Note: the PDK is modified. The flow below ran on IHP SG13G2 with a modified .lib file, in which the cells' delays, pin capacitances and power were randomly rescaled. The results are therefore not those of the original IHP SG13G2. The other PDK files (.lef, .gds, wire RC) are unchanged.

<file path="src/rtl/alu_acc_n_if.sv">
// Operand/control bus between the instruction controller and the accumulator ALU.
// The controller drives the master side; the ALU presents the slave side.
interface alu_acc_n_if #(
   parameter int WIDTH = 8
);
   logic             load;
   logic [WIDTH-1:0] din;
   logic             start;
   logic [1:0]       mode;
   logic [3:0]       s;
   logic             cin_n;
   logic [WIDTH-1:0] b;
   logic [WIDTH-1:0] acc;
   logic [WIDTH-1:0] acc_hi;
   logic             cout_n;
   logic             zero;
   logic             busy;
   logic             done;

   modport master (
      output load, din, start, mode, s, cin_n, b,
      input  acc, acc_hi, cout_n, zero, busy, done
   );

   modport slave (
      input  load, din, start, mode, s, cin_n, b,
      output acc, acc_hi, cout_n, zero, busy, done
   );
endinterface

</file>
<file path="src/rtl/alu_acc_n.sv">
// Accumulator ALU: full 74181 logic/arithmetic set against acc (A) and b (B),
// registered carry/zero flags, and a WIDTH-cycle unsigned shift-add multiply.
module alu_acc_n #(
   parameter int WIDTH = 8
) (
   input logic        clk,
   input logic        rst_n,
   alu_acc_n_if.slave bus
);
   localparam int CW = $clog2(WIDTH + 1);
   localparam logic [CW-1:0] LAST_STEP = CW'(WIDTH - 1);

   typedef enum logic {
      IDLE,
      MUL
   } state_t;

   state_t           state;
   logic [WIDTH-1:0] acc_q;
   logic [WIDTH-1:0] acc_hi_q;
   logic             cout_n_q;
   logic             zero_q;
   logic             busy_q;
   logic             done_q;
   logic [WIDTH-1:0] mcand;
   logic [WIDTH-1:0] p_hi;
   logic [WIDTH-1:0] p_lo;
   logic [CW-1:0]    step;

   logic [WIDTH-1:0] logic_res;
   logic [WIDTH:0]   t_x;
   logic [WIDTH:0]   t_y;
   logic [WIDTH:0]   arith_sum;
   logic [WIDTH:0]   mul_sum;
   logic [WIDTH-1:0] mul_hi_next;
   logic [WIDTH-1:0] mul_lo_next;

   assign bus.acc    = acc_q;
   assign bus.acc_hi = acc_hi_q;
   assign bus.cout_n = cout_n_q;
   assign bus.zero   = zero_q;
   assign bus.busy   = busy_q;
   assign bus.done   = done_q;

   always_comb begin
      logic_res = '0;
      case (bus.s)
         4'h0: logic_res = ~acc_q;
         4'h1: logic_res = ~(acc_q | bus.b);
         4'h2: logic_res = ~acc_q & bus.b;
         4'h3: logic_res = '0;
         4'h4: logic_res = ~(acc_q & bus.b);
         4'h5: logic_res = ~bus.b;
         4'h6: logic_res = acc_q ^ bus.b;
         4'h7: logic_res = acc_q & ~bus.b;
         4'h8: logic_res = ~acc_q | bus.b;
         4'h9: logic_res = ~(acc_q ^ bus.b);
         4'hA: logic_res = bus.b;
         4'hB: logic_res = acc_q & bus.b;
         4'hC: logic_res = '1;
         4'hD: logic_res = acc_q | ~bus.b;
         4'hE: logic_res = acc_q | bus.b;
         default: logic_res = acc_q;
      endcase
   end

   // Both terms are zero-extended to WIDTH+1 so bit WIDTH of the sum is the
   // carry; "minus one" is realised by adding WIDTH ones in the low bits.
   always_comb begin
      logic [WIDTH:0] a;
      logic [WIDTH:0] bp;
      logic [WIDTH:0] bn;
      logic [WIDTH:0] ones;
      a    = {1'b0, acc_q};
      bp   = {1'b0, bus.b};
      bn   = {1'b0, ~bus.b};
      ones = {1'b0, {WIDTH{1'b1}}};
      t_x  = '0;
      t_y  = '0;
      case (bus.s)
         4'h0: begin t_x = a;       t_y = '0;     end
         4'h1: begin t_x = a | bp;  t_y = '0;     end
         4'h2: begin t_x = a | bn;  t_y = '0;     end
         4'h3: begin t_x = '0;      t_y = ones;   end
         4'h4: begin t_x = a;       t_y = a & bn; end
         4'h5: begin t_x = a | bp;  t_y = a & bn; end
         4'h6: begin t_x = a;       t_y = bn;     end
         4'h7: begin t_x = a & bn;  t_y = ones;   end
         4'h8: begin t_x = a;       t_y = a & bp; end
         4'h9: begin t_x = a;       t_y = bp;     end
         4'hA: begin t_x = a | bn;  t_y = a & bp; end
         4'hB: begin t_x = a & bp;  t_y = ones;   end
         4'hC: begin t_x = a;       t_y = a;      end
         4'hD: begin t_x = a | bp;  t_y = a;      end
         4'hE: begin t_x = a | bn;  t_y = a;      end
         default: begin t_x = a;    t_y = ones;   end
      endcase
      arith_sum = t_x + t_y + {{WIDTH{1'b0}}, ~bus.cin_n};
   end

   always_comb begin
      mul_sum     = {1'b0, p_hi} + (p_lo[0] ? {1'b0, mcand} : '0);
      mul_hi_next = mul_sum[WIDTH:1];
      mul_lo_next = {mul_sum[0], p_lo[WIDTH-1:1]};
   end

   // In MUL the product shifts through p_hi/p_lo; acc/acc_hi are only written
   // on the final step so the visible result never shows partial products.
   always_ff @(posedge clk or negedge rst_n) begin
      if (!rst_n) begin
         state    <= IDLE;
         acc_q    <= '0;
         acc_hi_q <= '0;
         cout_n_q <= 1'b1;
         zero_q   <= 1'b1;
         busy_q   <= 1'b0;
         done_q   <= 1'b0;
         mcand    <= '0;
         p_hi     <= '0;
         p_lo     <= '0;
         step     <= '0;
      end else begin
         done_q <= 1'b0;
         case (state)
            IDLE: begin
               if (bus.load) begin
                  acc_q  <= bus.din;
                  zero_q <= (bus.din == '0);
               end else if (bus.start) begin
                  case (bus.mode)
                     2'b00: begin
                        acc_q  <= logic_res;
                        zero_q <= (logic_res == '0);
                        done_q <= 1'b1;
                     end
                     2'b01: begin
                        acc_q    <= arith_sum[WIDTH-1:0];
                        cout_n_q <= ~arith_sum[WIDTH];
                        zero_q   <= (arith_sum[WIDTH-1:0] == '0);
                        done_q   <= 1'b1;
                     end
                     2'b10: begin
                        mcand  <= acc_q;
                        p_lo   <= bus.b;
                        p_hi   <= '0;
                        step   <= '0;
                        busy_q <= 1'b1;
                        state  <= MUL;
                     end
                     default: begin
                        done_q <= 1'b1;
                     end
                  endcase
               end
            end
            MUL: begin
               p_hi <= mul_hi_next;
               p_lo <= mul_lo_next;
               step <= step + CW'(1);
               if (step == LAST_STEP) begin
                  acc_q    <= mul_lo_next;
                  acc_hi_q <= mul_hi_next;
                  zero_q   <= ({mul_hi_next, mul_lo_next} == '0);
                  busy_q   <= 1'b0;
                  done_q   <= 1'b1;
                  state    <= IDLE;
               end
            end
         endcase
      end
   end
endmodule

</file>
<file path="src/flat_wrapper.sv">
// flat-port wrapper written by rule: the top's interface ports become plain ports
module alu_acc_n_flat 
#(
   parameter int WIDTH = 8
)
  (clk, rst_n, bus_load, bus_din, bus_start, bus_mode, bus_s, bus_cin_n, bus_b, bus_acc, bus_acc_hi, bus_cout_n, bus_zero, bus_busy, bus_done);
  alu_acc_n_if #(.WIDTH(WIDTH)) bus_i ();
  input logic clk;
  input logic rst_n;
  input wire logic [$bits(bus_i.load)-1:0] bus_load;
  input wire logic [$bits(bus_i.din)-1:0] bus_din;
  input wire logic [$bits(bus_i.start)-1:0] bus_start;
  input wire logic [$bits(bus_i.mode)-1:0] bus_mode;
  input wire logic [$bits(bus_i.s)-1:0] bus_s;
  input wire logic [$bits(bus_i.cin_n)-1:0] bus_cin_n;
  input wire logic [$bits(bus_i.b)-1:0] bus_b;
  output wire logic [$bits(bus_i.acc)-1:0] bus_acc;
  output wire logic [$bits(bus_i.acc_hi)-1:0] bus_acc_hi;
  output wire logic [$bits(bus_i.cout_n)-1:0] bus_cout_n;
  output wire logic [$bits(bus_i.zero)-1:0] bus_zero;
  output wire logic [$bits(bus_i.busy)-1:0] bus_busy;
  output wire logic [$bits(bus_i.done)-1:0] bus_done;
  assign bus_i.load = bus_load;
  assign bus_i.din = bus_din;
  assign bus_i.start = bus_start;
  assign bus_i.mode = bus_mode;
  assign bus_i.s = bus_s;
  assign bus_i.cin_n = bus_cin_n;
  assign bus_i.b = bus_b;
  assign bus_acc = bus_i.acc;
  assign bus_acc_hi = bus_i.acc_hi;
  assign bus_cout_n = bus_i.cout_n;
  assign bus_zero = bus_i.zero;
  assign bus_busy = bus_i.busy;
  assign bus_done = bus_i.done;
  alu_acc_n #(.WIDTH(WIDTH)) u_core (.clk(clk), .rst_n(rst_n), .bus(bus_i));
endmodule
</file>
<file path="config.mk">
export PLATFORM = ihp-sg13g2
export DESIGN_NAME = alu_acc_n_flat
export DESIGN_NICKNAME = d
export VERILOG_FILES = /design/src/rtl/alu_acc_n_if.sv /design/src/rtl/alu_acc_n.sv /design/src/flat_wrapper.sv
export SDC_FILE = /design/constraint.sdc
export NUM_CORES = 1
export LEC_CHECK = 0
export ABC_CLOCK_PERIOD_IN_PS = 1500
export BUFFER_PORTS_ARGS = -buffer_cell sg13g2_buf_1
export CAP_MARGIN = 10
export CORE_MARGIN = 18
export CORE_UTILIZATION = 55
export DETAILED_ROUTE_END_ITERATION = 6
export LIB_FILES = /design/modified/sg13g2_stdcell_typ_1p20V_25C.lib
export PLACE_DENSITY_LB_ADDON = 0.25
export RECOVER_POWER = 25
export SLEW_MARGIN = 10
export SYNTH_ARGS = -nofsm -noshare
export SYNTH_HDL_FRONTEND = slang
export SYNTH_SLANG_ARGS = --single-unit
</file>
<file path="constraint.sdc">
create_clock -name clk -period 1.5 [get_ports clk]
set_clock_uncertainty 0.15 [all_clocks]
set_input_delay 0.075 -clock clk [delete_from_list [all_inputs] [get_ports clk]]
set_output_delay 0.075 -clock clk [all_outputs]
set_load 0.1 [all_outputs]
</file>
<file path="ihp-sg13g2_excerpts/config.mk">
# Some lines of ihp-sg13g2/config.mk
# The design's config.mk overrides what is set with ?=.
export DONT_USE_CELLS += \
sg13g2_lgcp_1 \
sg13g2_sighold \
sg13g2_slgcp_1 \
sg13g2_dfrbp_2
export IO_PLACER_V ?= Metal2
export IO_PLACER_H ?= Metal3
export CORE_MARGIN ?= 17.5
export PLACE_DENSITY ?= 0.65
export MIN_ROUTING_LAYER    ?= Metal2
export MAX_ROUTING_LAYER    ?= Metal5
</file>
<file path="ihp-sg13g2_excerpts/tech.lef">
# Some lines of ihp-sg13g2/lef/sg13g2_tech.lef
LAYER Metal2
  TYPE ROUTING ;
  DIRECTION VERTICAL ;
  PITCH 0.48 ;
  WIDTH 0.20 ;
END Metal2
LAYER Metal3
  TYPE ROUTING ;
  DIRECTION HORIZONTAL ;
  PITCH 0.42 ;
  WIDTH 0.20 ;
END Metal3
LAYER Metal4
  TYPE ROUTING ;
  DIRECTION VERTICAL ;
  PITCH 0.48 ;
  WIDTH 0.20 ;
END Metal4
LAYER Metal5
  TYPE ROUTING ;
  DIRECTION HORIZONTAL ;
  PITCH 0.42 ;
  WIDTH 0.20 ;
END Metal5
# Some lines of ihp-sg13g2/lef/sg13g2_stdcell.lef
SITE CoreSite
  CLASS CORE ;
  SIZE 0.48 BY 3.78 ;
END CoreSite
</file>
<file path="ihp-sg13g2_excerpts/setRC.tcl">
# Some lines of ihp-sg13g2/setRC.tcl
# kohm/um and pF/um, for estimates until the routed wires are extracted.
set_layer_rc -layer Metal2 -resistance 2.53519E-03 -capacitance 1.69121E-04
set_layer_rc -layer Metal3 -resistance 1.54329E-03 -capacitance 1.82832E-04
set_layer_rc -layer Metal4 -resistance 6.31424E-04 -capacitance 1.66454E-04
set_layer_rc -layer Metal5 -resistance 6.84051E-04 -capacitance 8.57431E-05
set_wire_rc -signal -resistance 2.07259E-03 -capacitance 1.73072E-04
set_wire_rc -clock -resistance 2.48603E-03 -capacitance 1.44812E-04
</file>
<file path="ihp-sg13g2_excerpts/modified/cells.lib">
/* modified .lib: these are not the original PDK's values */
/* An excerpt, not the whole library; the values are the modified ones that the flow read. It holds,
   for a selection of cell families, the type with the most total area after synthesis of run 1.
   Some cells of the worst setup path after layout of run 1 are included. Delay tables are given for
   some arcs of that path, cut to the rows and columns near its slews and loads. Where several
   tables fit an arc's edges, the slowest sets its delay; tables that set no delay on this path are
   left out. The other tables are samples, cut to their first index points. Everything else is left
   out. */
/* /design/modified/sg13g2_stdcell_typ_1p20V_25C.lib (modified) */
library (sg13g2_stdcell_typ_1p20V_25C) {
  delay_model : table_lookup;
  capacitive_load_unit (1,pf);
  leakage_power_unit : "1pW";
  time_unit : "1ns";
  voltage_unit : "1V";
  nom_voltage : 1.2;
  power_lut_template (POWER_7x7ds1) {
    variable_1 : input_transition_time;
    variable_2 : total_output_net_capacitance;
  }
  lu_table_template (TIMING_DELAY_7x7ds1) {
    variable_1 : input_net_transition;
    variable_2 : total_output_net_capacitance;
  }
  power_lut_template (passive_POWER_7x1ds1) {
    variable_1 : input_transition_time;
  }
  cell (sg13g2_a21oi_1) {
    area : 9.072;
    cell_leakage_power : 162.557;
    pin (Y) {
      direction : "output";
      function : "!((A1*A2)+B1)";
      timing () {
        related_pin : "B1";
        timing_sense : negative_unate;
        timing_type : combinational;
        when : "(A1 * !A2)";
        cell_fall (TIMING_DELAY_7x7ds1) {
          index_1 ("0.0186, 0.0966");
          index_2 ("0.001, 0.0234");
          values ( \
            "0.0158054, 0.0527907", \
            "0.0312744, 0.0855713" \
          );
        }
      }
    }
    pin (A1) {
      direction : "input";
      capacitance : 0.00352629;
    }
    pin (A2) {
      direction : "input";
      capacitance : 0.0035679;
    }
    pin (B1) {
      direction : "input";
      capacitance : 0.0033676;
    }
  }
  cell (sg13g2_and2_1) {
    area : 9.072;
    cell_leakage_power : 239.441;
    pin (X) {
      direction : "output";
      function : "(A*B)";
      timing () {
        related_pin : "A";
        timing_sense : positive_unate;
        timing_type : combinational;
        cell_rise (TIMING_DELAY_7x7ds1) {
          index_1 ("0.0186, 0.0966");
          index_2 ("0.001, 0.0234");
          values ( \
            "0.0616567, 0.125626", \
            "0.0915931, 0.156468" \
          );
        }
      }
    }
    pin (A) {
      direction : "input";
      capacitance : 0.00231373;
    }
    pin (B) {
      direction : "input";
      capacitance : 0.00230787;
    }
  }
  cell (sg13g2_buf_1) {
    area : 7.2576;
    cell_leakage_power : 125.761;
    pin (X) {
      direction : "output";
      function : "A";
      timing () {
        related_pin : "A";
        timing_sense : positive_unate;
        timing_type : combinational;
        cell_fall (TIMING_DELAY_7x7ds1) {
          index_1 ("0.0186, 0.0966");
          index_2 ("0.0234, 0.039");
          values ( \
            "0.113286, 0.149913", \
            "0.149243, 0.185939" \
          );
        }
      }
    }
    pin (A) {
      direction : "input";
      capacitance : 0.00285187;
    }
  }
  cell (sg13g2_dfrbpq_1) {
    area : 48.9888;
    cell_leakage_power : 581.988;
    pin (Q) {
      direction : "output";
      function : "IQ";
      timing () {
        related_pin : "CLK";
        timing_sense : non_unate;
        timing_type : rising_edge;
        cell_rise (TIMING_DELAY_7x7ds1) {
          index_1 ("0.0186, 0.0966");
          index_2 ("0.001, 0.0234");
          values ( \
            "0.12505, 0.177245", \
            "0.155106, 0.207762" \
          );
        }
      }
    }
    pin (CLK) {
      direction : "input";
      capacitance : 0.00360058;
      internal_power () {
        rise_power (passive_POWER_7x1ds1) {
          index_1 ("0.0186, 0.0966");
          values ( \
            "0.0145818, 0.0140719" \
          );
        }
      }
    }
    pin (D) {
      direction : "input";
      capacitance : 0.00184551;
    }
    pin (RESET_B) {
      direction : "input";
      capacitance : 0.00661266;
    }
    ff (IQ,IQN) {
      clear : "RESET_B'";
      clocked_on : "CLK";
      next_state : "D";
    }
  }
  cell (sg13g2_inv_1) {
    area : 5.4432;
    cell_leakage_power : 52.2927;
    pin (Y) {
      direction : "output";
      function : "!(A)";
      timing () {
        related_pin : "A";
        timing_sense : negative_unate;
        timing_type : combinational;
        cell_rise (TIMING_DELAY_7x7ds1) {
          index_1 ("0.0186, 0.0966, 0.174");
          index_2 ("0.001, 0.0234, 0.039");
          values ( \
            "0.0220042, 0.0908397, 0.137107", \
            "0.0426217, 0.136296, 0.184406", \
            "0.0529215, 0.172302, 0.226024" \
          );
        }
      }
    }
    pin (A) {
      direction : "input";
      capacitance : 0.00352696;
    }
  }
  cell (sg13g2_mux2_1) {
    area : 18.144;
    cell_leakage_power : 342.411;
    pin (X) {
      direction : "output";
      function : "(!S*A0)+(S*A1)";
      timing () {
        related_pin : "A0";
        timing_sense : positive_unate;
        timing_type : combinational;
        cell_rise (TIMING_DELAY_7x7ds1) {
          index_1 ("0.0186, 0.0966, 0.174");
          index_2 ("0.001, 0.0234, 0.039");
          values ( \
            "0.0489904, 0.092782, 0.120308", \
            "0.0710123, 0.11501, 0.142596", \
            "0.0859981, 0.13055, 0.158224" \
          );
        }
      }
      internal_power () {
        related_pin : "S";
        rise_power (POWER_7x7ds1) {
          index_1 ("0.0186, 0.0966");
          index_2 ("0.001, 0.0234, 0.039");
          values ( \
            "0.0158843, 0.0165504, 0.0165985", \
            "0.0157245, 0.0163568, 0.016459" \
          );
        }
      }
    }
    pin (A0) {
      direction : "input";
      capacitance : 0.00294738;
    }
    pin (A1) {
      direction : "input";
      capacitance : 0.00305769;
    }
    pin (S) {
      direction : "input";
      capacitance : 0.00535333;
    }
  }
  cell (sg13g2_nand2_1) {
    area : 7.2576;
    cell_leakage_power : 83.683;
    pin (Y) {
      direction : "output";
      function : "!(A*B)";
      timing () {
        related_pin : "B";
        timing_sense : negative_unate;
        timing_type : combinational;
        cell_fall (TIMING_DELAY_7x7ds1) {
          index_1 ("0.0966, 0.174, 0.3294");
          index_2 ("0.001, 0.0234");
          values ( \
            "0.0441739, 0.122144", \
            "0.0547387, 0.145306", \
            "0.0683265, 0.183214" \
          );
        }
      }
    }
    pin (A) {
      direction : "input";
      capacitance : 0.00363627;
    }
    pin (B) {
      direction : "input";
      capacitance : 0.00375243;
    }
  }
  cell (sg13g2_nor2_1) {
    area : 7.2576;
    cell_leakage_power : 101.996;
    pin (Y) {
      direction : "output";
      function : "!(A+B)";
      timing () {
        related_pin : "B";
        timing_sense : negative_unate;
        timing_type : combinational;
        cell_rise (TIMING_DELAY_7x7ds1) {
          index_1 ("0.0186, 0.0966, 0.174");
          index_2 ("0.001, 0.0234, 0.039");
          values ( \
            "0.0290638, 0.137665, 0.211541", \
            "0.047821, 0.166614, 0.240572", \
            "0.0579528, 0.193888, 0.268902" \
          );
        }
      }
    }
    pin (A) {
      direction : "input";
      capacitance : 0.00304068;
    }
    pin (B) {
      direction : "input";
      capacitance : 0.00291906;
    }
  }
  cell (sg13g2_o21ai_1) {
    area : 9.072;
    cell_leakage_power : 120.308;
    pin (Y) {
      direction : "output";
      function : "!((A1+A2)*B1)";
      timing () {
        related_pin : "A2";
        timing_sense : negative_unate;
        timing_type : combinational;
        cell_rise (TIMING_DELAY_7x7ds1) {
          index_1 ("0.0186, 0.0966");
          index_2 ("0.001, 0.0234, 0.039");
          values ( \
            "0.0368448, 0.136309, 0.203954", \
            "0.0553754, 0.158755, 0.226621" \
          );
        }
      }
      internal_power () {
        related_pin : "B1";
        rise_power (POWER_7x7ds1) {
          index_1 ("0.0186, 0.0966, 0.174");
          index_2 ("0.001, 0.0234, 0.039");
          values ( \
            "0.00222672, 0.00290197, 0.00289195", \
            "0.00202507, 0.00259164, 0.00264287", \
            "0.00222003, 0.00240144, 0.00258072" \
          );
        }
      }
    }
    pin (A1) {
      direction : "input";
      capacitance : 0.00401214;
    }
    pin (A2) {
      direction : "input";
      capacitance : 0.00397531;
    }
    pin (B1) {
      direction : "input";
      capacitance : 0.00381946;
    }
  }
  cell (sg13g2_or3_1) {
    area : 12.7008;
    cell_leakage_power : 97.5384;
    pin (X) {
      direction : "output";
      function : "(A+B+C)";
      timing () {
        related_pin : "A";
        timing_sense : positive_unate;
        timing_type : combinational;
        cell_rise (TIMING_DELAY_7x7ds1) {
          index_1 ("0.0186, 0.0966, 0.174");
          index_2 ("0.001, 0.0234, 0.039");
          values ( \
            "0.050354, 0.103114, 0.137207", \
            "0.0822448, 0.135312, 0.169375", \
            "0.103926, 0.157845, 0.191878" \
          );
        }
      }
    }
    pin (A) {
      direction : "input";
      capacitance : 0.00363192;
    }
    pin (B) {
      direction : "input";
      capacitance : 0.00353868;
    }
    pin (C) {
      direction : "input";
      capacitance : 0.00336431;
    }
  }
  cell (sg13g2_xnor2_1) {
    area : 14.5152;
    cell_leakage_power : 257.092;
    pin (Y) {
      direction : "output";
      function : "!(A^B)";
      timing () {
        related_pin : "B";
        timing_sense : positive_unate;
        timing_type : combinational;
        when : "A";
        cell_fall (TIMING_DELAY_7x7ds1) {
          index_1 ("0.0186, 0.0966, 0.174");
          index_2 ("0.001, 0.0234");
          values ( \
            "0.0712205, 0.161558", \
            "0.102918, 0.195645", \
            "0.123501, 0.217372" \
          );
        }
      }
    }
    pin (A) {
      direction : "input";
      capacitance : 0.00517205;
    }
    pin (B) {
      direction : "input";
      capacitance : 0.00468125;
    }
  }
}
</file>
(results with the modified .lib)
Yosys cells after proc, flatten, opt, wreduce, memory -nomap -nowiden
Index checks and enable logic that the tools add are counted.
{"block": "word_totals", "regBits": 49, "input_bits": 27, "out_inout_bits": 20, "elab_cells": 117}
{"block": "classes", "addsub": 4, "n_eq_ne": 23, "n_mux": 41, "bitwise_logic": 20, "reduce_logical": 18}
{"op": "8-bit case mux with 15 select lines", "count": 1}
{"op": "8-bit two-way mux", "count": 10}
{"op": "8-bit case mux with 2 select lines", "count": 4}
{"op": "9-bit case mux with 6 select lines", "count": 1}
{"op": "9-bit case mux with 5 select lines", "count": 1}
{"op": "8-bit bitwise AND", "count": 5}
{"op": "8-bit NOT", "count": 5}
{"op": "8-bit OR", "count": 5}
{"op": "4-bit equality test (second input constant)", "count": 7}
{"op": "8-bit logical NOT", "count": 3}
{"op": "4-bit by 3-bit equality test with 1-bit output (second input constant)", "count": 5}
{"op": "16-bit logical NOT", "count": 1}
{"op": "1-bit two-way mux", "count": 15}
{"op": "4-bit two-way mux", "count": 3}
{"op": "4-bit AND reduction", "count": 3}
{"op": "3-bit OR reduction", "count": 4}
{"op": "1-bit case mux with 2 select lines", "count": 5}
{"op": "8-bit by 9-bit adder with 9-bit output", "count": 1}
{"op": "9-bit by 1-bit adder with 9-bit output", "count": 1}
{"op": "9-bit adder", "count": 1}
{"op": "4-bit by 2-bit equality test with 1-bit output (second input constant)", "count": 2}
{"op": "2-bit != test (second input constant)", "count": 4}
{"op": "4-bit case mux with 2 select lines", "count": 1}
{"op": "8-bit bitwise XOR", "count": 1}
{"op": "other kinds (12)", "count": 17}

Depth between registers and ports, before layout
Gate-level depths: netlist of run 1.
{"block": "logic_depth", "depth_word": 10, "depth_mapped": 11, "depth_no_buf": 9}

Least setup slack after synthesis of run 1
No wires, ideal clock.
{"block": "synth_path", "path_type": "flip-flop to flip-flop", "startpoint": "register u_core.acc_q[0], in the netlist u_core.bus.acc[0]", "endpoint": "register u_core.acc_q[7], in the netlist u_core.bus.acc[7]", "setup_time_ns": 0.095, "t_arrival_ns": 1.394, "t_required_ns": 1.255, "path_slack_ns": -0.139, "stages_incl_launch_ff": 11, "period_less_slack_ns": 1.639, "path_cell_list": "dfrbpq_1 buf_2 nand2_1 a21oi_2 nor3_2 nor4_2 a221oi_1 buf_4 o21ai_1 xnor2_1 o21ai_1"}
{"block": "synth_between", "elab_chain_cells": 8, "word_cells_on_any_way": 12, "classes_between": "2 x add/sub; 6 x mux; 4 x bitwise"}
{"element": "start: declaration", "line": "alu_acc_n.sv:19", "source": "logic [WIDTH-1:0] acc_q;"}
{"element": "start signal: assignment", "line": "alu_acc_n.sv:127", "source": "acc_q <= bus.din;"}
{"element": "start signal: assignment", "line": "alu_acc_n.sv:132", "source": "acc_q <= logic_res;"}
{"element": "start signal: assignment", "line": "alu_acc_n.sv:137", "source": "acc_q <= arith_sum[WIDTH-1:0];"}
{"element": "8-bit bitwise AND, or another cell as far along", "line": "alu_acc_n.sv:85, alu_acc_n.sv:86, alu_acc_n.sv:88"}
{"element": "9-bit case mux with 6 select lines / 9-bit case mux with 5 select lines (equally long branches)", "line": "alu_acc_n.sv:80", "source": "case (bus.s)"}
{"element": "9-bit adder *", "line": "alu_acc_n.sv:98", "source": "arith_sum = t_x + t_y + {{WIDTH{1'b0}}, ~bus.cin_n};"}
{"element": "9-bit by 1-bit adder with 9-bit output *", "line": "alu_acc_n.sv:98"}
{"element": "8-bit case mux with 2 select lines *", "line": "alu_acc_n.sv:130", "source": "case (bus.mode)"}
{"element": "8-bit two-way mux *", "line": "alu_acc_n.sv:129", "source": "end else if (bus.start) begin"}
{"element": "8-bit two-way mux *", "line": "alu_acc_n.sv:126", "source": "if (bus.load) begin"}
{"element": "8-bit case mux with 2 select lines *", "line": "alu_acc_n.sv:124", "source": "case (state)"}
Mark *: on every way between the ends. The rest lies on a longest branch, timed or not. The select of a mux whose other input is x is not followed.
A chain may end at the register's enable or synchronous reset.

Worst setup path after layout of run 1
{"block": "layout_path", "startpoint": "input bus_b[3]", "endpoint": "register u_core.acc_q[6], in the netlist u_core.bus.acc[6]"}
{"block": "layout_between", "elab_chain_cells": 9, "word_cells_on_any_way": 13, "classes_between": "2 x add/sub; 6 x mux; 5 x bitwise"}
{"element": "start: declaration", "line": "flat_wrapper.sv:16", "source": "input wire logic [$bits(bus_i.b)-1:0] bus_b;"}
{"element": "8-bit NOT", "line": "alu_acc_n.sv:76", "source": "bn = {1'b0, ~bus.b};"}
{"element": "8-bit bitwise AND / 8-bit OR (equally long branches)"}
{"element": "9-bit case mux with 6 select lines / 9-bit case mux with 5 select lines (equally long branches)", "line": "alu_acc_n.sv:80"}
{"element": "9-bit adder *", "line": "alu_acc_n.sv:98"}
{"element": "9-bit by 1-bit adder with 9-bit output *", "line": "alu_acc_n.sv:98"}
{"element": "8-bit case mux with 2 select lines *", "line": "alu_acc_n.sv:130"}
{"element": "8-bit two-way mux *", "line": "alu_acc_n.sv:129"}
{"element": "8-bit two-way mux *", "line": "alu_acc_n.sv:126"}
{"element": "8-bit case mux with 2 select lines *", "line": "alu_acc_n.sv:124"}
Marked as above.

The excerpt's cells in the synthesized netlist of run 1
{"lib_cell": "dfrbpq_1", "count": 49, "total_area_um2": 2400.5}
{"lib_cell": "o21ai_1", "count": 51, "total_area_um2": 462.7}
{"lib_cell": "mux2_1", "count": 24, "total_area_um2": 435.5}
{"lib_cell": "nand2_1", "count": 60, "total_area_um2": 435.5}
{"lib_cell": "a21oi_1", "count": 32, "total_area_um2": 290.3}
{"lib_cell": "nor2_1", "count": 35, "total_area_um2": 254.0}
{"lib_cell": "xnor2_1", "count": 15, "total_area_um2": 217.7}
{"lib_cell": "inv_1", "count": 23, "total_area_um2": 125.2}
{"lib_cell": "buf_1", "count": 16, "total_area_um2": 116.1}
{"lib_cell": "and2_1", "count": 7, "total_area_um2": 63.5}
{"lib_cell": "or3_1", "count": 3, "total_area_um2": 38.1}
{"lib_cell": "types not in the excerpt (24)", "count": 115, "total_area_um2": 1503.9}
{"lib_cell": "total", "count": 430, "total_area_um2": 6342.9}

Slew, load and delay along the final worst setup path of run 1
With extracted wires. A load is pins plus wire; the timer also models wire resistance, so a delay can differ from the table's value at that load.
{"block": "layout_launch", "path_type": "input port to flip-flop", "input_arrival_ns": 0.0750}
{"lib_cell": "dlygate4sd3_1", "arc": "A -> X", "edges": "fall -> fall", "wire_delay_in_ns": 0.0000, "in_slew_ns": 0.0001, "load_cap_pF": 0.0048, "arc_delay_ns": 0.3798}
{"lib_cell": "buf_1", "arc": "A -> X", "edges": "fall -> fall", "wire_delay_in_ns": 0.0001, "in_slew_ns": 0.0438, "load_cap_pF": 0.0313, "arc_delay_ns": 0.1432}
{"lib_cell": "nor2_1", "arc": "A -> Y", "edges": "fall -> rise", "wire_delay_in_ns": 0.0002, "in_slew_ns": 0.1077, "load_cap_pF": 0.0042, "arc_delay_ns": 0.0716}
{"lib_cell": "a21oi_1", "arc": "B1 -> Y", "edges": "rise -> fall", "wire_delay_in_ns": 0.0000, "in_slew_ns": 0.0508, "load_cap_pF": 0.0046, "arc_delay_ns": 0.0292}
{"lib_cell": "nor2_1", "arc": "B -> Y", "edges": "fall -> rise", "wire_delay_in_ns": 0.0000, "in_slew_ns": 0.0470, "load_cap_pF": 0.0073, "arc_delay_ns": 0.0674}
{"lib_cell": "nor2_1", "arc": "B -> Y", "edges": "rise -> fall", "wire_delay_in_ns": 0.0001, "in_slew_ns": 0.0688, "load_cap_pF": 0.0140, "arc_delay_ns": 0.0613}
{"lib_cell": "nor2b_1", "arc": "B_N -> Y", "edges": "fall -> fall", "wire_delay_in_ns": 0.0001, "in_slew_ns": 0.0484, "load_cap_pF": 0.0048, "arc_delay_ns": 0.0664}
{"lib_cell": "a221oi_1", "arc": "A2 -> Y", "edges": "fall -> rise", "wire_delay_in_ns": 0.0000, "in_slew_ns": 0.0239, "load_cap_pF": 0.0303, "arc_delay_ns": 0.2704}
{"lib_cell": "nand2_1", "arc": "B -> Y", "edges": "rise -> fall", "wire_delay_in_ns": 0.0006, "in_slew_ns": 0.3045, "load_cap_pF": 0.0069, "arc_delay_ns": 0.0955}
{"lib_cell": "xnor2_1", "arc": "B -> Y", "edges": "fall -> fall", "wire_delay_in_ns": 0.0001, "in_slew_ns": 0.0620, "load_cap_pF": 0.0067, "arc_delay_ns": 0.1121}
{"lib_cell": "o21ai_1", "arc": "A2 -> Y", "edges": "fall -> rise", "wire_delay_in_ns": 0.0001, "in_slew_ns": 0.0591, "load_cap_pF": 0.0029, "arc_delay_ns": 0.0550}
{"block": "layout_path_end", "t_arrival_ns": 1.4284, "t_required_ns": 1.5225, "path_slack_ns": 0.0941}

(results with the modified .lib)
==> out/results.tsv, run 1 <==
metric	value	unit
Worst Reg-to-Reg Cells	9	
fill count	620	
# Taps	0	
FMAX	711	MHz
Reg2Reg Setup Slack	0.13	ns
max-fanout violation count	0	
maximum number of pins on one net before global-route repair	9	
pwr dens	1090	nW/um2
total CTS buffers	9	
Synth top cells by count	60 x nand2_1, 51 x o21ai_1, 49 x dfrbpq_1, 35 x nor2_1, 32 x a21oi_1	
first-pass GRT wire length	21100	um
Pleak	0.429	uW
clock power share	0.094	
Synthesized Nets	457	
Min Clock Period, post-route	1.41	ns
DP Wirelength	10500	um
I/O pins	47	
placed cell count	497	
Net Switching	2650	uW
Switching Share	0.335	
Crit. Startpoint	bus_b[3]	
Worst Setup Start Kind	primary input	
Final ANT Viol Nets	0	
footprint of the multi-input gates	3570	um2
Comb power frac	0.431	
most frequent cell after synthesis	nand2_1	
top-area cell type share of the netlist area	0.378	
Area contributors post-synth	dfrbpq_1 38%, o21ai_1 7.3%, nand2_1 6.9%	
Seq pwr share	0.475	
flip-flop and latch area	2400	um2
Hold Violations, Final	0	
Antenna diodes	0	
CTS tree	built	
WL Metal2	7260	um
drt drc	0	
ys flop type	dfrbpq_1	
Crit path required time	1.52	ns
Syn Inst Count	430	
Tot GR Track Use	0.0897	
Crit. End Element	register	
layout cell share with drive strength beyond 1	0.0525	
Starting Density	0.560	
core region area	11300	um2
Metal4 WL post-DR	570	um
Power Internal	5280	uW
R2R Path End	u_core.p_hi[6]	
Tcrit/Tclk final	0.937	
Pre-antenna DRT Iters	4	
RSZ-0062 raised after global routing	false	
Site Rows	28	
setup TNS	0	ns
maximum clock path buffer count	2	
die height	143	um
PnR worst setup slack	0.0941	ns
CP Capture Point	u_core.bus.acc[6]	
Clock Sinks	49	
synthesized area	6340	um2
nets	555	
worst reg2reg startpoint	u_core.p_hi[0]	
Max VDD drop	0.0122	V
initial antenna violation count	0	
critical path class	primary input to register	
Distinct cells, synth	35	
status	finished clean	
post-synthesis register bit count	49	
die outline width	143	um
final WL	13100	um
global placement routability congestion	0.498	
register area share after synthesis	0.378	
Worst-Margin Slew	0.447	ns
yosys warns	1	
post-DR vias/cell	6.43	
Crit path arrival time	1.43	ns
IO buf count	46	
Metal3 Routed Length	5240	um
initial DRC count	280	
Final setup violation count	0	
htree depth	3	
CTS root buffer	buf_4	
largest area contributor in the netlist	dfrbpq_1	
Worst-Skew Late Latency	0.26	ns
Mapped Avg Cell Area	14.8	um2
Clock transition at path regs	0.06	ns
Non-Filler Instances	533	
DR WL/cell	24.5	um
vias in the first global route	3310	
Max Cap Viol	0	
GR Overflow Total	0	
routed vias	3426	
pre-CTS setup slack	-0.00561	ns
Slew Limit Fails	0	
Die ar.	20600	um2
Syn-to-layout area delta	15.0	%
Hold WC Path Type	primary input to async pin	
worst-path maximum fanout	6	
Relative slew margins	0.822	
-- how the worst min path moves through the flow --
stage,start,to,slack (ns),depth (start not counted)
finish,rst_n,u_core.p_hi[7],0.03,1
floorplan,rst_n,u_core.bus.acc[2],0.003,0
CTS,bus_load,u_core.bus.acc[3],0.03,3
global route,rst_n,u_core.p_hi[7],0.05,1
global placement,u_core.bus.busy,u_core.bus.busy,0.07,2
detailed placement,u_core.bus.acc_hi[5],u_core.bus.acc_hi[5],0.08,1
-- worst max-delay path: stages --
cell and delay, ns:
dlygate4sd3_1 0.38, buf_1 0.14, nor2_1 0.07, a21oi_1 0.03, nor2_1 0.07, nor2_1 0.06
nor2b_1 0.07, a221oi_1 0.27, nand2_1 0.10, xnor2_1 0.11, o21ai_1 0.05
-- power by group through the flow --
| stage | Combinational (uW) | Clock (uW) | Sequential, uW |
|---|---|---|---|
| after floorplan | 2130 | 0 | 4320 |
| after global routing | 3650 | 803 | 3840 |
| final | 3420 | 742 | 3770 |
| after global placement | 3290 | 0 | 3790 |
| after CTS | 3420 | 750 | 3770 |
| after detailed placement | 3360 | 0 | 3810 |
-- metal layers --
metal	vias up	GRT usage	share of wire
Metal1	1742	-	-
Metal2	1572	0.247	0.56
Metal3	112	0.124	0.40
Metal4	0	0.00319	0.044
Metal5	-	0	0
-- cell type report --
cell class,count,share of cell area
Clock buffer,9,0.0179
Clock inverter,7,0.00522
Inverter,26,0.0216
Multi-Input combinational cell,333,0.490
Sequential cell,49,0.330
Timing Repair Buffer,109,0.136
-- layout by cell type, fill, tap and decap left out, drive strengths merged, types with 7 or more instances in the layout --
cell         count
nor2            35
nor4             8
a21o             8
buf             98
nand3           11
nor2b           10
a21oi           33
and2             7
inv             33
a221oi           8
o21ai           51
mux4             7
xnor2           15
dlygate4sd3     20
nor3            12
a22oi            7
nand2           61
nand2b          15
dfrbpq          49
mux2            24
-- through the flow --
step	total power, uW	utilization	instance area, um2	hold WS (ns)
after detailed placement	7170	0.606	6870	0.0784
after global placement	7080	0.606	6860	0.0742
final	7930	0.644	7290	0.0327
after CTS	7940	0.650	7360	0.0301
after floorplan	6450	-	6350	0.00261
after global routing	8290	0.644	7290	0.0524
-- state kept, by name, summed over array words and instances (netlist names) --
signal and cells:
u_core.step 4, u_core.bus.done 1, u_core.state 1, u_core.p_hi 8, u_core.mcand 8, u_core.p_lo 8, u_core.bus.zero 1, u_core.bus.acc_hi 8
u_core.bus.busy 1, u_core.bus.acc 8, u_core.bus.cout_n 1
-- cells by family after synthesis --
kind of cell / share of synthesized area
AO/OA/AOI/OAI: 0.167
XOR/XNOR: 0.0481
buffers and inverters: 0.0604
flip-flops: 0.378
multiplexers: 0.111
AND/OR/NAND/NOR: 0.235
-- repair_timing --
action / CTS / global route
resized for setup: 0 / 2
setup buffers: 0 / 0
hold endpoints to repair: 18 / 0
endpoints found under the setup margin: 0 / 4
hold buffers: 20 / 0
Power figures use the tool's default switching activity.
==> run 2: changes to the inputs <==
CORE_UTILIZATION = 59   (was 55)
(results with the modified .lib)
==> run 2 against run 1 <==
  * Count of clock-buffer cells in the layout unchanged
  * First-iteration DRC count increased by 7.5%
  * Non-clock buffer count down 1
  * Fmax is 0.91% lower
  * Sequential power hardly changed
  * Sequential share of layout area rose by 0.074 points
  * Core utilization increased by 4.7 points
  * Clock power is essentially flat
  * Design area down 0.22%
  * Wire length is 0.69% lower
  * Critical endpoint is now u_core.p_hi[6]
  * Highest routed layer unchanged
==> out/results.tsv, run 2 (synthesized netlist as in run 1, its figures left out) <==
metric	value	unit	change
Worst-Skew Late Latency	0.26	ns	about the same
RSZ-0062 raised after global routing	false		unchanged
fill count	541		was 620
Comb power frac	0.427		was 0.431
CTS root buffer	buf_4		unchanged
Min Clock Period, post-route	1.42	ns	was 1.41 ns
flip-flop and latch area	2400	um2	unchanged
layout cell share with drive strength beyond 1	0.0395		was 0.0525
core region area	10500	um2	was 11300 um2
clock power share	0.094		about the same
delay of the slowest critical-path stage	0.20	ns	was 0.38 ns
# Taps	0		unchanged
commonest non-fill, non-tap cell in the layout	buf_1		unchanged
DP Wirelength	10200	um	was 10500 um
Clock transition at path regs	0.06	ns	about the same
GR Overflow Total	0		unchanged
Tot GR Track Use	0.0937		was 0.0897
worst-path maximum fanout	7		was 6
IO buf count	46		unchanged
maximum clock path buffer count	2		unchanged
Relative slew margins	0.821		was 0.822
CTS tree	built		unchanged
Crit. End Element	register		unchanged
total CTS buffers	9		unchanged
CP Cell Sequence	a21o_1 -> a221oi_1 -> or3_1 -> a21o_1 -> a221oi_1 -> nor4_1 -> nand3b_1 -> xnor2_1 -> a21o_1		was dlygate4sd3_1 -> buf_1 -> nor2_1 -> a21oi_1 -> nor2_1 -> nor2_1 -> nor2b_1 -> a221oi_1 -> nand2_1 -> xnor2_1 -> o21ai_1
Syn-to-layout area delta	14.7	%	was 15.0%
Design Area, Final	7280	um2	was 7290 um2
Final setup violation count	0		unchanged
Pleak	0.355	uW	was 0.429 uW
Antenna diodes	0		unchanged
Starting Density	0.602		was 0.560
final WL	13000	um	was 13100 um
Power Internal	5250	uW	was 5280 uW
htree depth	3		unchanged
Slew Limit Fails	0		unchanged
maximum number of pins on one net before global-route repair	9		unchanged
post-DR vias/cell	6.44		was 6.43
Die ar.	19500	um2	was 20600 um2
Max VDD drop	0.00711	V	was 0.0122 V
global placement routability congestion	0.489		was 0.498
Reg2Reg Setup Slack	0.08	ns	was 0.13 ns
Crit path arrival time	1.44	ns	was 1.43 ns
Seq pwr share	0.479		was 0.475
first-pass GRT wire length	21000	um	was 21100 um
status	finished clean		unchanged
Worst path slowest cell	dfrbpq_1		was dlygate4sd3_1
I/O pins	47		unchanged
Site Rows	27		was 28
critical path class	register to register		was primary input to register
Final ANT Viol Nets	0		unchanged
die height	140	um	was 143 um
die outline width	140	um	was 143 um
max-fanout violation count	0		unchanged
initial DRC count	301		was 280
Hold WC Path Type	primary input to register		was primary input to async pin
drt drc	0		unchanged
footprint of the multi-input gates	3560	um2	was 3570 um2
Max Cap Viol	0		unchanged
Pre-antenna DRT Iters	4		unchanged
Worst Hold Slack	0.0234	ns	was 0.0327 ns
initial antenna violation count	0		unchanged
most frequent cells in the layout	84 x buf_1, 60 x nand2_1, 51 x o21ai_1		was 81 x buf_1, 60 x nand2_1, 51 x o21ai_1
Placement Cell Area	6750	um2	was 6870 um2
Net Switching	2640	uW	was 2650 uW
Worst-Margin Slew	0.450	ns	was 0.447 ns
routed vias	3425		was 3426
nets	554		was 555
FMAX	705	MHz	was 711 MHz
Tcrit/Tclk final	0.946		was 0.937
DR WL/cell	24.4	um	was 24.5 um
Worst Setup Start Kind	register		was primary input
Switching Share	0.335		about the same
Crit path required time	1.52	ns	about the same
Setup Buffers After CTS	0		unchanged
Worst path most repeated cell	a21o_1		was nor2_1
pwr dens	1080	nW/um2	was 1090 nW/um2
Clock Sinks	49		unchanged
# resized after CTS	0		unchanged
vias in the first global route	3256		was 3310
Hold Violations, Final	0		unchanged
CTS Hold Buffers Added	22		was 20
## run 2: cell count changes in the layout (fill, tap and decap cells not counted)
cell and delta:
buf_4 -1, buf_1 +3, nor4_2 -1, buf_2 -5
dlygate4sd3_1 +2, nor4_1 +1
## run 2: power groups by stage
stage               Sequential [uW]  Clock [uW]  Combinational (uW)
floorplan                      4320           0                2130
global placement               3810           0                3220
detailed placement             3820           0                3280
CTS                            3790         746                3360
global route                   3850         797                3600
finish                         3780         740                3370
## run 2: routing by layer
metal / part of all wire / wire, um / track usage
Metal2: 0.55 / 7090 / 0.265
Metal5: 0 / 0 / 0
Metal4: 0.058 / 754 / 0
Metal3: 0.40 / 5130 / 0.127
## run 2: path summary, 6_finish.rpt
path	cells past startpoint	from	endpoint
max in group asynchronous	4	rst_n	u_core.bus.acc_hi[0]
hold reg to reg	1	u_core.bus.acc_hi[7]	u_core.bus.acc_hi[7]
setup / recovery	9	u_core.p_hi[0]	u_core.p_hi[6]
setup reg to reg	9	u_core.p_hi[0]	u_core.p_hi[6]
min in group asynchronous	2	rst_n	u_core.step[1]
hold / removal	4	bus_cin_n	u_core.bus.zero
## run 2: stage by stage
stage | instances | total power, uW | setup slack (ns) | setup TNS, ns | util
after global routing | 532 | 8240 | 0.0131 | 0 | 0.691
after CTS | 532 | 7890 | 0.0909 | 0 | 0.691
after floorplan | 430 | 6450 | 0.00432 | 0 | -
after detailed placement | 494 | 7110 | -0.0231 | -0.0231 | 0.641
final | 532 | 7890 | 0.0812 | 0 | 0.691
after global placement | 494 | 7030 | 0.0713 | 0 | 0.641
## run 2: cell type report
| cell class | count | share of cell area |
|---|---|---|
| Inverter | 26 | 0.0217 |
| Sequential cell | 49 | 0.330 |
| Multi-Input combinational cell | 333 | 0.489 |
| Clock inverter | 7 | 0.00524 |
| Timing Repair Buffer | 108 | 0.136 |
| Clock buffer | 9 | 0.0180 |
## run 2: worst max-delay path, delay by kind of cell (launching register included)
family,cells,cell delay (ns)
AOI/OAI and AO/OA,5,0.47
and+or+nand+nor,3,0.42
DFF,1,0.20
xor gates and xnor gates,1,0.10
